==> src/rtl/reg_sb_pkg.sv <==
// Shared constants, field positions and the write-back slot record for the
// register scoreboard and its write-back slot queue.
package reg_sb_pkg;

    localparam int NREG  = 32;
    localparam int REG_W = 5;
    localparam int LAT_W = 3;

    localparam int RS_HI = 25;
    localparam int RS_LO = 21;
    localparam int RT_HI = 20;
    localparam int RT_LO = 16;

    typedef struct packed {
        logic             valid;
        logic [REG_W-1:0] rd;
    } slot_t;

    function automatic logic [REG_W-1:0] f_rs(input logic [31:0] inst);
        return inst[RS_HI:RS_LO];
    endfunction

    function automatic logic [REG_W-1:0] f_rt(input logic [31:0] inst);
        return inst[RT_HI:RT_LO];
    endfunction

endpackage

==> src/rtl/wb_slot_queue.sv <==
// Write-back schedule: slot k holds the write performed k-1 cycles from now.
// Entries shift toward slot 1 each cycle; a new entry lands at slot L after the shift.
module wb_slot_queue
    import reg_sb_pkg::*;
#(
    parameter int MAX_LAT = 7
) (
    input  logic                        clk,
    input  logic                        rst,
    input  logic                        i_flush,
    input  logic                        i_ins_valid,
    input  logic [REG_W-1:0]            i_ins_rd,
    input  logic [LAT_W-1:0]            i_ins_lat,
    output logic [MAX_LAT:1]            o_slot_valid,
    output logic [MAX_LAT:1][REG_W-1:0] o_slot_rd,
    output logic [NREG-1:0]             o_busy
);

    slot_t r_slot  [1:MAX_LAT];
    slot_t w_shift [1:MAX_LAT];
    slot_t w_next  [1:MAX_LAT];

    // Shift by one slot, then place the accepted write at its latency slot
    always_comb begin
        for (int k = 1; k < MAX_LAT; k++) begin
            w_shift[k] = r_slot[k+1];
        end
        w_shift[MAX_LAT] = '0;
        for (int k = 1; k <= MAX_LAT; k++) begin
            w_next[k] = (i_ins_valid && (i_ins_lat == LAT_W'(k))) ?
                        '{valid: 1'b1, rd: i_ins_rd} : w_shift[k];
        end
    end

    // Slot storage with asynchronous clear and flush
    always_ff @(posedge clk or negedge rst) begin
        if (!rst) begin
            for (int k = 1; k <= MAX_LAT; k++) r_slot[k] <= '0;
        end else if (i_flush) begin
            for (int k = 1; k <= MAX_LAT; k++) r_slot[k] <= '0;
        end else begin
            for (int k = 1; k <= MAX_LAT; k++) r_slot[k] <= w_next[k];
        end
    end

    // Slot 1 is written this cycle and bypassed, so it does not count as busy
    always_comb begin
        o_busy = '0;
        for (int k = 1; k <= MAX_LAT; k++) begin
            o_slot_valid[k] = r_slot[k].valid;
            o_slot_rd[k]    = r_slot[k].rd;
        end
        for (int k = 2; k <= MAX_LAT; k++) begin
            o_busy[r_slot[k].rd] = o_busy[r_slot[k].rd] | r_slot[k].valid;
        end
    end

endmodule

==> src/rtl/reg_scoreboard.sv <==
// Register scoreboard: RAW, WAW and write-port hazard detection in front of a
// fixed-latency write-back schedule, plus a saturating stall counter.
module reg_scoreboard
    import reg_sb_pkg::*;
#(
    parameter int MAX_LAT = 7,
    parameter int CNT_W   = 16
) (
    input  logic             clk,
    input  logic             rst,
    input  logic             issue_valid,
    input  logic [31:0]      issue_inst,
    input  logic             use_rt,
    input  logic             issue_wr,
    input  logic [4:0]       issue_dst,
    input  logic [2:0]       issue_lat,
    input  logic             flush,
    output logic             issue_accept,
    output logic             stall,
    output logic             rf_we,
    output logic [4:0]       rf_waddr,
    output logic [CNT_W-1:0] stall_cnt
);

    logic [REG_W-1:0]            w_rs;
    logic [REG_W-1:0]            w_rt;
    logic [LAT_W-1:0]            w_eff_lat;
    logic [MAX_LAT:1]            w_slot_valid;
    logic [MAX_LAT:1][REG_W-1:0] w_slot_rd;
    logic [NREG-1:0]             w_busy;
    logic                        w_raw;
    logic                        w_waw;
    logic                        w_port;
    logic                        w_dst_live;
    logic                        w_ins;
    logic                        w_unused_bits;
    logic [CNT_W-1:0]            r_stall_cnt;

    assign w_rs          = f_rs(issue_inst);
    assign w_rt          = f_rt(issue_inst);
    assign w_unused_bits = ^{issue_inst[31:26], issue_inst[15:0]};

    // Latency 0 behaves as 1; anything beyond the queue depth is clamped
    always_comb begin
        if (issue_lat == 3'd0) begin
            w_eff_lat = 3'd1;
        end else if (int'(issue_lat) > MAX_LAT) begin
            w_eff_lat = LAT_W'(MAX_LAT);
        end else begin
            w_eff_lat = issue_lat;
        end
    end

    // Slot L+1 writes in cycle t+L; slots beyond it write later than the new instruction
    always_comb begin
        w_waw  = 1'b0;
        w_port = 1'b0;
        for (int k = 1; k <= MAX_LAT; k++) begin
            w_port = w_port | (w_slot_valid[k] && (k == int'(w_eff_lat) + 1));
            w_waw  = w_waw  | (w_slot_valid[k] && (k > int'(w_eff_lat)) &&
                               (w_slot_rd[k] == issue_dst));
        end
    end

    assign w_raw = ((w_rs != 5'd0) && w_busy[w_rs]) ||
                   (use_rt && (w_rt != 5'd0) && w_busy[w_rt]);
    assign w_dst_live   = issue_wr && (issue_dst != 5'd0);
    assign stall        = issue_valid && (w_raw || (w_dst_live && (w_waw || w_port)));
    assign issue_accept = rst && issue_valid && !stall && !flush;
    assign w_ins        = issue_accept && w_dst_live;
    assign rf_we        = w_slot_valid[1] && !flush;
    assign rf_waddr     = w_slot_rd[1];
    assign stall_cnt    = r_stall_cnt;

    wb_slot_queue #(.MAX_LAT(MAX_LAT)) u_queue (
        .clk          (clk),
        .rst          (rst),
        .i_flush      (flush),
        .i_ins_valid  (w_ins),
        .i_ins_rd     (issue_dst),
        .i_ins_lat    (w_eff_lat),
        .o_slot_valid (w_slot_valid),
        .o_slot_rd    (w_slot_rd),
        .o_busy       (w_busy)
    );

    // Saturating count of stalled cycles
    always_ff @(posedge clk or negedge rst) begin
        if (!rst) begin
            r_stall_cnt <= '0;
        end else if (stall && (r_stall_cnt != {CNT_W{1'b1}})) begin
            r_stall_cnt <= r_stall_cnt + {{(CNT_W-1){1'b0}}, 1'b1};
        end else begin
            r_stall_cnt <= r_stall_cnt;
        end
    end

endmodule

==> config.mk <==
export PLATFORM = asap7
export DESIGN_NAME = reg_scoreboard
export DESIGN_NICKNAME = d
export VERILOG_FILES = /design/src/rtl/reg_sb_pkg.sv /design/src/rtl/wb_slot_queue.sv /design/src/rtl/reg_scoreboard.sv
export SDC_FILE = /design/constraint.sdc
export NUM_CORES = 1
export LEC_CHECK = 0
export BUFFER_PORTS_ARGS = -buffer_cell BUFx2_ASAP7_75t_R
export CAP_MARGIN = 20
export CORE_ASPECT_RATIO = 0.6
export CORE_MARGIN = 1
export CORE_UTILIZATION = 57
export CORNER = TC
export CTS_CLUSTER_SIZE = 25
export DETAILED_ROUTE_END_ITERATION = 10
export HOLD_SLACK_MARGIN = 8.0
export PLACE_DENSITY_LB_ADDON = 0.3
export SLEW_MARGIN = 25
export SYNTH_ARGS = -nofsm -noshare
export SYNTH_HDL_FRONTEND = slang
export SYNTH_SLANG_ARGS = --single-unit
==> constraint.sdc <==
# times in ps, capacitances in fF
create_clock -name clk -period 1119 [get_ports clk]
set_input_delay 55.95 -clock clk [delete_from_list [all_inputs] [get_ports clk]]
set_output_delay 55.95 -clock clk [all_outputs]
set_load 3 [all_outputs]
==> results of run 1 <==
==> power groups by stage <==
stage | Clock (mW) | Combinational, mW | Sequential (mW)
final | 0.0632 | 0.0722 | 0.0521
after global routing | 0.0652 | 0.0744 | 0.0523
after CTS | 0.0632 | 0.0705 | 0.0519
after detailed placement | 0 | 0.0668 | 0.0525
after global placement | 0 | 0.0662 | 0.0524
after floorplan | 0 | 0.0506 | 0.0516
==> area by class of cell <==
type	instances	share of cell area, %
clock buffer	13	1.17
clock inverter	3	0.132
inverter	122	2.86
multi-input combinational	1188	65.5
sequential	58	11.7
tap	94	1.46
tie	58	1.35
timing repair buffer	329	15.9
==> synthesized netlist by cell type (2+ instances only) <==
master	count	share of area, %
BUFx6f	4	0.36
INVx1	121	3.3
BUFx2	93	4.2
AO221x1	23	2.1
AO32x1	62	4.5
AO211x2	6	0.87
OAI22x1	3	0.27
NAND2x1	128	6.9
AND2x2	141	7.6
OAI21x1	18	1.3
XOR2x2	3	0.30
OA21x2	90	5.7
XNOR2x2	34	3.4
AO222x2	10	1.1
AOI22x1	5	0.45
OA211x2	69	5.0
BUFx4f	21	1.5
AOI211x1	15	1.6
AND4x1	31	2.0
AOI221x1	7	0.89
AND3x1	122	6.6
AOI21x1	19	1.4
BUFx3	22	1.2
OR5x1	13	0.94
AO33x2	6	0.54
OA33x2	2	0.18
NOR3x1	2	0.20
NOR2x1	56	3.0
OR3x1	88	4.8
AO21x1	129	7.0
XNOR2x1	4	0.43
OR4x1	46	2.9
OR2x2	28	1.5
DFFASRHQNx1	58	14
AND5x1	9	0.65
AO22x1	6	0.49
NAND3x1	5	0.50
==> final timing paths <==
check                                           startpoint                           endpoint  slack, ps
max                        u_queue.o_slot_rd[11]$_DFF_PN0_                              stall       -193
min                                                    rst           stall_cnt[5]$_DFFE_PN0P_         43
max reg2reg                u_queue.o_slot_rd[11]$_DFF_PN0_           stall_cnt[6]$_DFFE_PN0P_       -168
min reg2reg                      stall_cnt[15]$_DFFE_PN0P_          stall_cnt[15]$_DFFE_PN0P_         63
max in group asynchronous                              rst  u_queue.o_slot_valid[3]$_DFF_PN0_       1026
min in group clk                                     flush  u_queue.o_slot_valid[5]$_DFF_PN0_         52
==> worst max-delay path: cells and delay by family, from the launching register on <==
kind | cells | cell delay (ps)
AOI/OAI and AO/OA | 13 | 431
xor gates and xnor gates | 1 | 30
buffers and inverters | 7 | 166
DFF | 1 | 75
and+or+nand+nor | 12 | 485
==> kinds of logic after synthesis <==
family          Yosys count
compound gates          474
xor+xnor                 41
buf+inv                 264
flops                    58
other cells               1
simple gates            670
==> routing by layer <==
layer	share of wire [%]	wire length, µm	GRT usage, %	vias to the layer above
M7	0	0	0	-
M6	0.31	16	0.247	0
M5	1.1	59	1.34	16
M4	26	1370	11.1	121
M3	40	2080	27.9	2157
M2	32	1650	42.7	8627
M1	-	-	-	5978
==> registers in the layout (all words and copies together) (netlist names) <==
name                  flops
stall_cnt                16
u_queue.o_slot_rd        35
u_queue.o_slot_valid      7
==> metrics by stage <==
| step | hold WS [ps] | setup TNS, ps |
|---|---|---|
| final | 42.6 | -8947 |
| after global routing | 45.5 | -9672 |
| after CTS | 49.1 | -6981 |
| after detailed placement | 62.3 | -8010 |
| after global placement | 62.1 | -7167 |
| after floorplan | 34.8 | -2889 |
==> what timing repair did <==
item                                   CTS  global route
endpoints found under the hold margin    0             0
pin swaps                               13             6
setup buffers                           15             3
setup endpoints to repair               60            60
gates resized for setup                 15             6
cloned                                   4             1
==> results.py, run 1 <==
metrics = {
    "die": {
        "die_h_um": 15.0,
        "die_w_um": 23.7,
        "start_util_pct": 58.7,
        "rows": 47,
        "die_area_um2": 357,
        "io_pins": 70,
        "core_area_um2": 275,
    },
    "place": {
        "place_congestion": 0.704,
        "dp_hpwl_um": 4120,
        "io_buffers": 47,
        "place_area_um2": 183,
        "numPlacedInstances": 1826,
        "pre_cts_ws_ps": -154,
    },
    "route": {
        "drt_wl_total_um": 5170,
        "dr.first_iter.drc_count": 669,
        "post_drt_via_cell_ratio": 9.06,
        "route.detailed.drc": 0,
        "wl_per_cell_um": 2.77,
        "vias": 16900,
        "drtPass1Iterations": 4,
        "ant_nets": 0,
    },
    "pwr": {
        "power.density_mw_per_mm2": 996,
        "p_total_mw": 0.187,
        "p_seq_share_pct": 27.8,
        "switching_share_pct": 37.0,
        "clkPwrFrac_pct": 33.7,
        "p_int_mw": 0.118,
        "ir_drop_uv": 921,
        "power_frac_comb_pct": 38.5,
        "leakage_nw": 221,
        "p_switching_mw": 0.0694,
    },
    "global_route": {
        "grt_pass1_vias": 14500,
        "grt_usage_pct": 16.9,
        "grt_max_degree": 60,
        "grt_pass1_wl_um": 7720,
        "grt_overflow": 0,
    },
    "critical_path": {
        "slowest_delay_ps": 75,
        "critPathArrivalTime_ps": 1256,
        "crit_slowest_cell": "DFFASRHQNx1",
        "path_max_fanout": 17,
        "rr_worst_depth": 34,
        "cp_data_required_time_ps": 1063,
        "cp-start-kind": "flop",
        "worstSetupPathType": "flop to output pin",
        "critPathCaptureType": "output pin",
    },
    "finish": {
        "multi_input_area_um2": 123,
        "regArea_um2": 22.0,
        "final_common_cell": "BUFx3",
        "final_cell_mix": "252 x BUFx3, 137 x AND2x2, 129 x AO21x1, 125 x NAND2x1, 119 x INVx1",
        "diodes": 0,
        "fillers": 1430,
        "drive_above_1_share_pct": 42.7,
        "fin_util_pct": 68.5,
        "design_area_um2": 188,
        "fin_cells": 1865,
        "nNetsFinal": 1812,
        "layout-area-overhead-vs-synth_pct": 16.6,
    },
    "clock_network": {
        "worstSkewPairLatency_ps": 53,
        "cts_max_level": 3,
        "holdBufCountCts": 0,
        "clkSlewWorstSetupHoldPaths_ps": 15,
        "cts_buffers": 9,
        "clockRootBuffer": "BUFx8",
        "clock_sinks": 58,
        "cts_tree": "built",
        "cts_buffer_depth": 2,
    },
    "sta": {
        "relSlewSlack_pct": 42.5,
        "final_max_slew_viol_count": 0,
        "fmax_mhz": 762,
        "max_slew.worst_pin.slew_ps": 184,
        "fin_crit_ps": 1312,
        "fin_crit_sh_pct": 117,
        "fin_skew_ps": 2.86,
        "hold_viol": 0,
        "rsz0062_at_grt": "true",
        "finalSetupViolCount": 60,
        "fin_ws_ps": -193,
    },
    "logic_synthesis": {
        "synthSimpleGateAreaFrac_pct": 37.8,
        "syn_area_um2": 161,
        "synth_xor_area_share_pct": 4.11,
        "seq_area_frac_synth_pct": 13.6,
        "synth_comb_area_leader": "simple AND/OR/NAND/NOR gates",
        "syn-instance-count": 1508,
        "yosysWarnings": 1,
        "synth_area_per_cell_um2": 0.107,
        "ys_async_sr_fraction_pct": 100,
        "synth_compound_area_share_pct": 33.8,
        "ys_seq_elements": 58,
        "synthDistinctLibCells": 46,
        "ys.flop_type": "DFFASRHQNx1",
        "synth_fa_ha_area_share_pct": 0,
    },
    "status": {
        "violations": "negative setup slack",
        "status": "complete, but fails checks",
    },
    "run": {
        "max_cap_viol_count": 0,
    },
    "worst_hold_path": {
        "hp-class": "primary input to asynchronous set/reset pin",
    },
}
Note: power is estimated with default switching activity, not from simulation.
==> run 2, diff against run 1 <==
--- a/config.mk
+++ b/config.mk
@@ -9,8 +9,9 @@
 export CAP_MARGIN = 20
 export CORE_ASPECT_RATIO = 0.6
 export CORE_MARGIN = 1
-export CORE_UTILIZATION = 57
+export CORE_UTILIZATION = 58
 export CORNER = TC
+export CTS_BUF_LIST = BUFx2_ASAP7_75t_R BUFx4_ASAP7_75t_R BUFx8_ASAP7_75t_R
 export CTS_CLUSTER_SIZE = 25
 export DETAILED_ROUTE_END_ITERATION = 10
 export HOLD_SLACK_MARGIN = 8.0
==> run 2 against run 1 <==
Compared with the run above:
- the run still ends with negative setup slack unresolved
- setup slack gained 11 ps
- clock power shrank 15%
- highest routed layer unchanged
- first-iteration DRC count shrank 11%
- hold slack gained 2.0 ps
==> results.py, run 2 (synthesis results as in run 1) <==
metrics = {
    "sta": {
        "finalSetupViolCount": 60,
        "max_slew.worst_pin.slew_ps": 190,
        "fin_skew_ps": 2.57,
        "fin_crit_sh_pct": 116,
        "final_max_slew_viol_count": 0,
        "hold_viol": 0,
        "fin_ws_ps": -182,
        "fin_crit_ps": 1301,
        "relSlewSlack_pct": 40.6,
        "fmax_mhz": 769,
        "holdWs_ps": 44.6,
        "rsz0062_at_grt": "true",
    },
    "clock_network": {
        "cts_buffers": 9,
        "clock_sinks": 58,
        "worstSkewPairLatency_ps": 52,
        "cts_buffer_depth": 2,
        "cts_tree": "built",
        "cts_max_level": 3,
        "clkSlewWorstSetupHoldPaths_ps": 14,
        "holdBufCountCts": 0,
        "clockRootBuffer": "BUFx8",
    },
    "critical_path": {
        "cp_data_required_time_ps": 1063,
        "crit_slowest_cell": "DFFASRHQNx1",
        "critPathCaptureType": "output pin",
        "rr_worst_depth": 36,
        "cp_common_cell": "BUFx6f",
        "path_max_fanout": 18,
        "slowest_delay_ps": 73,
        "cp-start-kind": "flop",
        "worstSetupPathType": "flop to output pin",
        "critPathArrivalTime_ps": 1245,
    },
    "finish": {
        "final_cell_mix": "248 x BUFx3, 137 x AND2x2, 129 x AO21x1, 125 x NAND2x1, 119 x INVx1",
        "fillers": 1459,
        "regArea_um2": 22.0,
        "final_common_cell": "BUFx3",
        "diodes": 0,
        "drive_above_1_share_pct": 42.8,
        "layout-area-overhead-vs-synth_pct": 16.9,
        "largest_register_ffs": 35,
        "nNetsFinal": 1812,
        "multi_input_area_um2": 124,
    },
    "global_route": {
        "grt_overflow": 0,
        "grt_pass1_wl_um": 7800,
        "grt_max_degree": 60,
        "grt_pass1_vias": 14700,
        "grt_usage_pct": 17.2,
    },
    "die": {
        "die_w_um": 23.5,
        "io_pins": 70,
        "core_area_um2": 273,
        "start_util_pct": 59.2,
        "die_area_um2": 351,
        "die_h_um": 14.9,
        "rows": 47,
    },
    "route": {
        "route.detailed.drc": 0,
        "vias": 17100,
        "wl_per_cell_um": 2.81,
        "drtPass1Iterations": 4,
        "post_drt_via_cell_ratio": 9.18,
        "ant_nets": 0,
        "dr.first_iter.drc_count": 597,
        "drt_wl_total_um": 5240,
    },
    "status": {
        "violations": "negative setup slack",
        "status": "complete, but fails checks",
    },
    "pwr": {
        "leakage_nw": 222,
        "ir_drop_uv": 696,
        "power.density_mw_per_mm2": 953,
    },
    "place": {
        "dp_hpwl_um": 4170,
        "pre_cts_ws_ps": -147,
        "io_buffers": 47,
        "place_congestion": 0.688,
    },
    "run": {
        "max_cap_viol_count": 0,
    },
    "worst_hold_path": {
        "hp-class": "primary input to asynchronous set/reset pin",
    },
}
run 2: cell types whose count changed in the layout (fill, tap and decap cells not counted), sizes merged:
cell / before / now
BUF: 342 / 339
run 2: worst max-delay path: cells and delay by family, from the launching register on:
family	cells	cell delay [ps]
simple gates	10	393
buf+inv	8	178
compound gates	16	539
flops	1	73
run 2: cell type report:
| type | instances | area share (%) |
|---|---|---|
| clock buffer | 10 | 0.928 |
| clock inverter | 3 | 0.116 |
| inverter | 122 | 2.85 |
| multi-input combinational | 1188 | 65.5 |
| sequential | 58 | 11.7 |
| tap | 94 | 1.45 |
| tie | 58 | 1.34 |
| timing repair buffer | 329 | 16.2 |
run 2: timing repair:
action / 4_1_cts / 5_1_grt
pin swaps: 29 / 8
gates cloned: 7 / 0
setup buffers: 26 / 1
setup endpoints to repair: 60 / 60
resized for setup: 29 / 3
run 2: through the flow:
step / total power, mW / cell area [µm²] / setup TNS [ps] / util (%) / std cells
global route: 0.184 / 189 / -9334 / 69.2 / 1862
detailed placement: 0.120 / 182 / -7649 / 66.7 / 1815
CTS: 0.178 / 188 / -7406 / 69.1 / 1861
global placement: 0.119 / 182 / -6359 / 66.7 / 1815
finish: 0.180 / 189 / -8923 / 69.2 / 1862
floorplan: 0.102 / 165 / -2889 / - / 1565
run 2: worst paths after layout:
check                                           startpoint                                 to  slack, ps
hold / removal                                         rst           stall_cnt[4]$_DFFE_PN0P_         45
max in group asynchronous                              rst  u_queue.o_slot_valid[1]$_DFF_PN0_       1022
hold reg to reg                  stall_cnt[15]$_DFFE_PN0P_          stall_cnt[15]$_DFFE_PN0P_         63
setup / recovery           u_queue.o_slot_rd[10]$_DFF_PN0_                              stall       -182
setup reg to reg           u_queue.o_slot_rd[10]$_DFF_PN0_           stall_cnt[6]$_DFFE_PN0P_       -175
min in group clk                              issue_dst[3]    u_queue.o_slot_rd[33]$_DFF_PN0_         54
run 2: report_power, final:
group / switching (mW) / internal, mW
clock network: 0.0227 / 0.0311
registers: 0.00502 / 0.0469
logic: 0.0406 / 0.0332
total: 0.0683 / 0.111
run 2: per-layer routing:
layer / global-route usage (%) / up-vias / routed length (µm)
M1: - / 5973 / -
M2: 42.9 / 8721 / 1620
M3: 28.7 / 2225 / 2110
M4: 11.4 / 146 / 1420
M5: 1.63 / 26 / 64
M6: 0.214 / 0 / 24
M7: 0 / - / 0
==> run 3, diff against run 2 <==
--- a/config.mk
+++ b/config.mk
@@ -16,6 +16,7 @@
 export DETAILED_ROUTE_END_ITERATION = 10
 export HOLD_SLACK_MARGIN = 8.0
 export PLACE_DENSITY_LB_ADDON = 0.3
+export SKIP_LAST_GASP = 1
 export SLEW_MARGIN = 25
 export SYNTH_ARGS = -nofsm -noshare
 export SYNTH_HDL_FRONTEND = slang
==> run 3 against run 2 <==
Compared with the run above:
- the flow still finishes with violations (negative setup slack)
- fmax about the same
- total power decreased by 0.27%
- global-route usage increased by 0.081 points
- clock skew increased by 0.19 ps
- core utilization decreased by 0.23 points
- sequential share of layout area about the same
- setup slack got worse by 1.2 ps
- cell count unchanged
- die area unchanged
- critical endpoint unchanged
- largest cell class unchanged
- largest power group unchanged
- highest routed layer unchanged
==> results.py, run 3 (synthesis results as in run 1) <==
metrics = {
    "status": {
        "status": "complete, but fails checks",
        "violations": "negative setup slack",
    },
    "global_route": {
        "grt_pass1_vias": 14700,
        "grt_usage_pct": 17.3,
        "grt_overflow": 0,
        "grt_max_degree": 60,
        "grt_pass1_wl_um": 7820,
    },
    "die": {
        "start_util_pct": 59.2,
        "die_area_um2": 351,
        "die_h_um": 14.9,
        "io_pins": 70,
        "rows": 47,
        "die_w_um": 23.5,
        "core_area_um2": 273,
    },
    "finish": {
        "drive_above_1_share_pct": 42.6,
        "fillers": 1464,
        "layout-area-overhead-vs-synth_pct": 16.5,
        "largest_register_ffs": 35,
        "final_cell_mix": "250 x BUFx3, 138 x AND2x2, 129 x AO21x1, 126 x NAND2x1, 119 x INVx1",
        "fin_util_pct": 68.9,
        "nNetsFinal": 1812,
        "diodes": 0,
        "final_common_cell": "BUFx3",
    },
    "pwr": {
        "p_total_mw": 0.179,
        "power.density_mw_per_mm2": 954,
        "leakage_nw": 221,
        "ir_drop_uv": 848,
    },
    "sta": {
        "fin_skew_ps": 2.76,
        "final_max_slew_viol_count": 0,
        "fin_ws_ps": -183,
        "fin_crit_sh_pct": 116,
        "fin_crit_ps": 1302,
        "finalSetupViolCount": 60,
        "max_slew.worst_pin.slew_ps": 189,
        "rsz0062_at_grt": "true",
        "relSlewSlack_pct": 41.0,
        "fmax_mhz": 768,
        "hold_viol": 0,
    },
    "clock_network": {
        "cts_tree": "built",
        "cts_buffers": 9,
        "clkSlewWorstSetupHoldPaths_ps": 13,
        "clockRootBuffer": "BUFx8",
        "clock_sinks": 58,
        "cts_buffer_depth": 2,
        "cts_max_level": 3,
        "worstSkewPairLatency_ps": 53,
        "holdBufCountCts": 0,
    },
    "route": {
        "drt_wl_total_um": 5250,
        "vias": 17100,
        "ant_nets": 0,
        "drtPass1Iterations": 4,
        "dr.first_iter.drc_count": 632,
        "route.detailed.drc": 0,
        "wl_per_cell_um": 2.82,
        "post_drt_via_cell_ratio": 9.20,
    },
    "critical_path": {
        "critPathCaptureType": "output pin",
        "cp_data_required_time_ps": 1063,
        "crit_slowest_cell": "DFFASRHQNx1",
        "cp-start-kind": "flop",
        "slowest_delay_ps": 61,
        "worstSetupPathType": "flop to output pin",
        "crit_family": "compound AO/OA/AOI/OAI gates",
        "critPathArrivalTime_ps": 1246,
        "path_max_fanout": 18,
        "critPathBufInv": 9,
    },
    "place": {
        "place_congestion": 0.688,
        "io_buffers": 47,
        "dp_hpwl_um": 4170,
    },
    "worst_hold_path": {
        "hp-class": "primary input to asynchronous set/reset pin",
    },
    "run": {
        "max_cap_viol_count": 0,
    },
}
[run 3: cell count changes in the layout (fill, tap and decap cells not counted)]
cell,previous run,this run
AND2x2,137,138
AND2x4,4,3
BUFx12f,3,1
BUFx3,248,250
BUFx4f,1,2
BUFx6f,31,30
NAND2x1,125,126
NAND2x2,3,2
NAND3x1,1,2
NAND3x2,4,3
[run 3: metrics by stage]
step / cells / hold slack, ps / setup TNS [ps] / cell area [µm²] / setup WS (ps)
2_1_floorplan: 1565 / 34.8 / -2889 / 165 / -76.1
6_report: 1862 / 43.9 / -9285 / 188 / -183
4_1_cts: 1861 / 50.0 / -7783 / 188 / -163
5_1_grt: 1862 / 45.6 / -9740 / 188 / -192
3_3_place_gp: 1815 / 62.1 / -6359 / 182 / -124
3_5_place_dp: 1815 / 62.5 / -7649 / 182 / -147
[run 3: where the power goes]
part	switching (mW)	leakage, nW	internal (mW)
Combinational	0.0405	209	0.0326
Sequential	0.00525	8.74	0.0469
Clock	0.0228	2.62	0.0311
[run 3: cell type report]
class / count / area, µm² / area share [%]
sequential: 58 / 22.0 / 11.7
clock buffer: 10 / 1.75 / 0.931
multi-input combinational: 1188 / 123 / 65.6
inverter: 122 / 5.38 / 2.86
tie: 58 / 2.54 / 1.35
timing repair buffer: 329 / 30.1 / 16.0
clock inverter: 3 / 0.219 / 0.116
tap: 94 / 2.74 / 1.46
[run 3: path summary, 6_finish.rpt]
kind	startpoint	slack, ps	cells past startpoint	endpoint
max	u_queue.o_slot_rd[11]$_DFF_PN0_	-183	34	stall
min reg2reg	stall_cnt[15]$_DFFE_PN0P_	63	1	stall_cnt[15]$_DFFE_PN0P_
max reg2reg	u_queue.o_slot_rd[11]$_DFF_PN0_	-177	36	stall_cnt[6]$_DFFE_PN0P_
min in group clk	flush	53	2	u_queue.o_slot_valid[5]$_DFF_PN0_
max in group asynchronous	rst	1025	2	u_queue.o_slot_valid[1]$_DFF_PN0_
min	rst	44	2	stall_cnt[4]$_DFFE_PN0P_
[run 3: what timing repair did]
| item | CTS | global route |
|---|---|---|
| cloned | 7 | 0 |
| pin swaps | 27 | 5 |
| setup buffers | 26 | 1 |
| gates resized for setup | 23 | 1 |
| endpoints found under the setup margin | 60 | 60 |
[run 3: metal layers]
metal  wire, µm  track usage (%)  vias to the layer above  part of all wire, %
M1            -                -                     5973                    -
M2         1620             43.1                     8830                   31
M3         2120             28.9                     2133                   40
M4         1400             11.3                      167                   27
M5           79             1.84                       32                  1.5
M6           37            0.214                        0                 0.70
M7            0                0                        -                    0
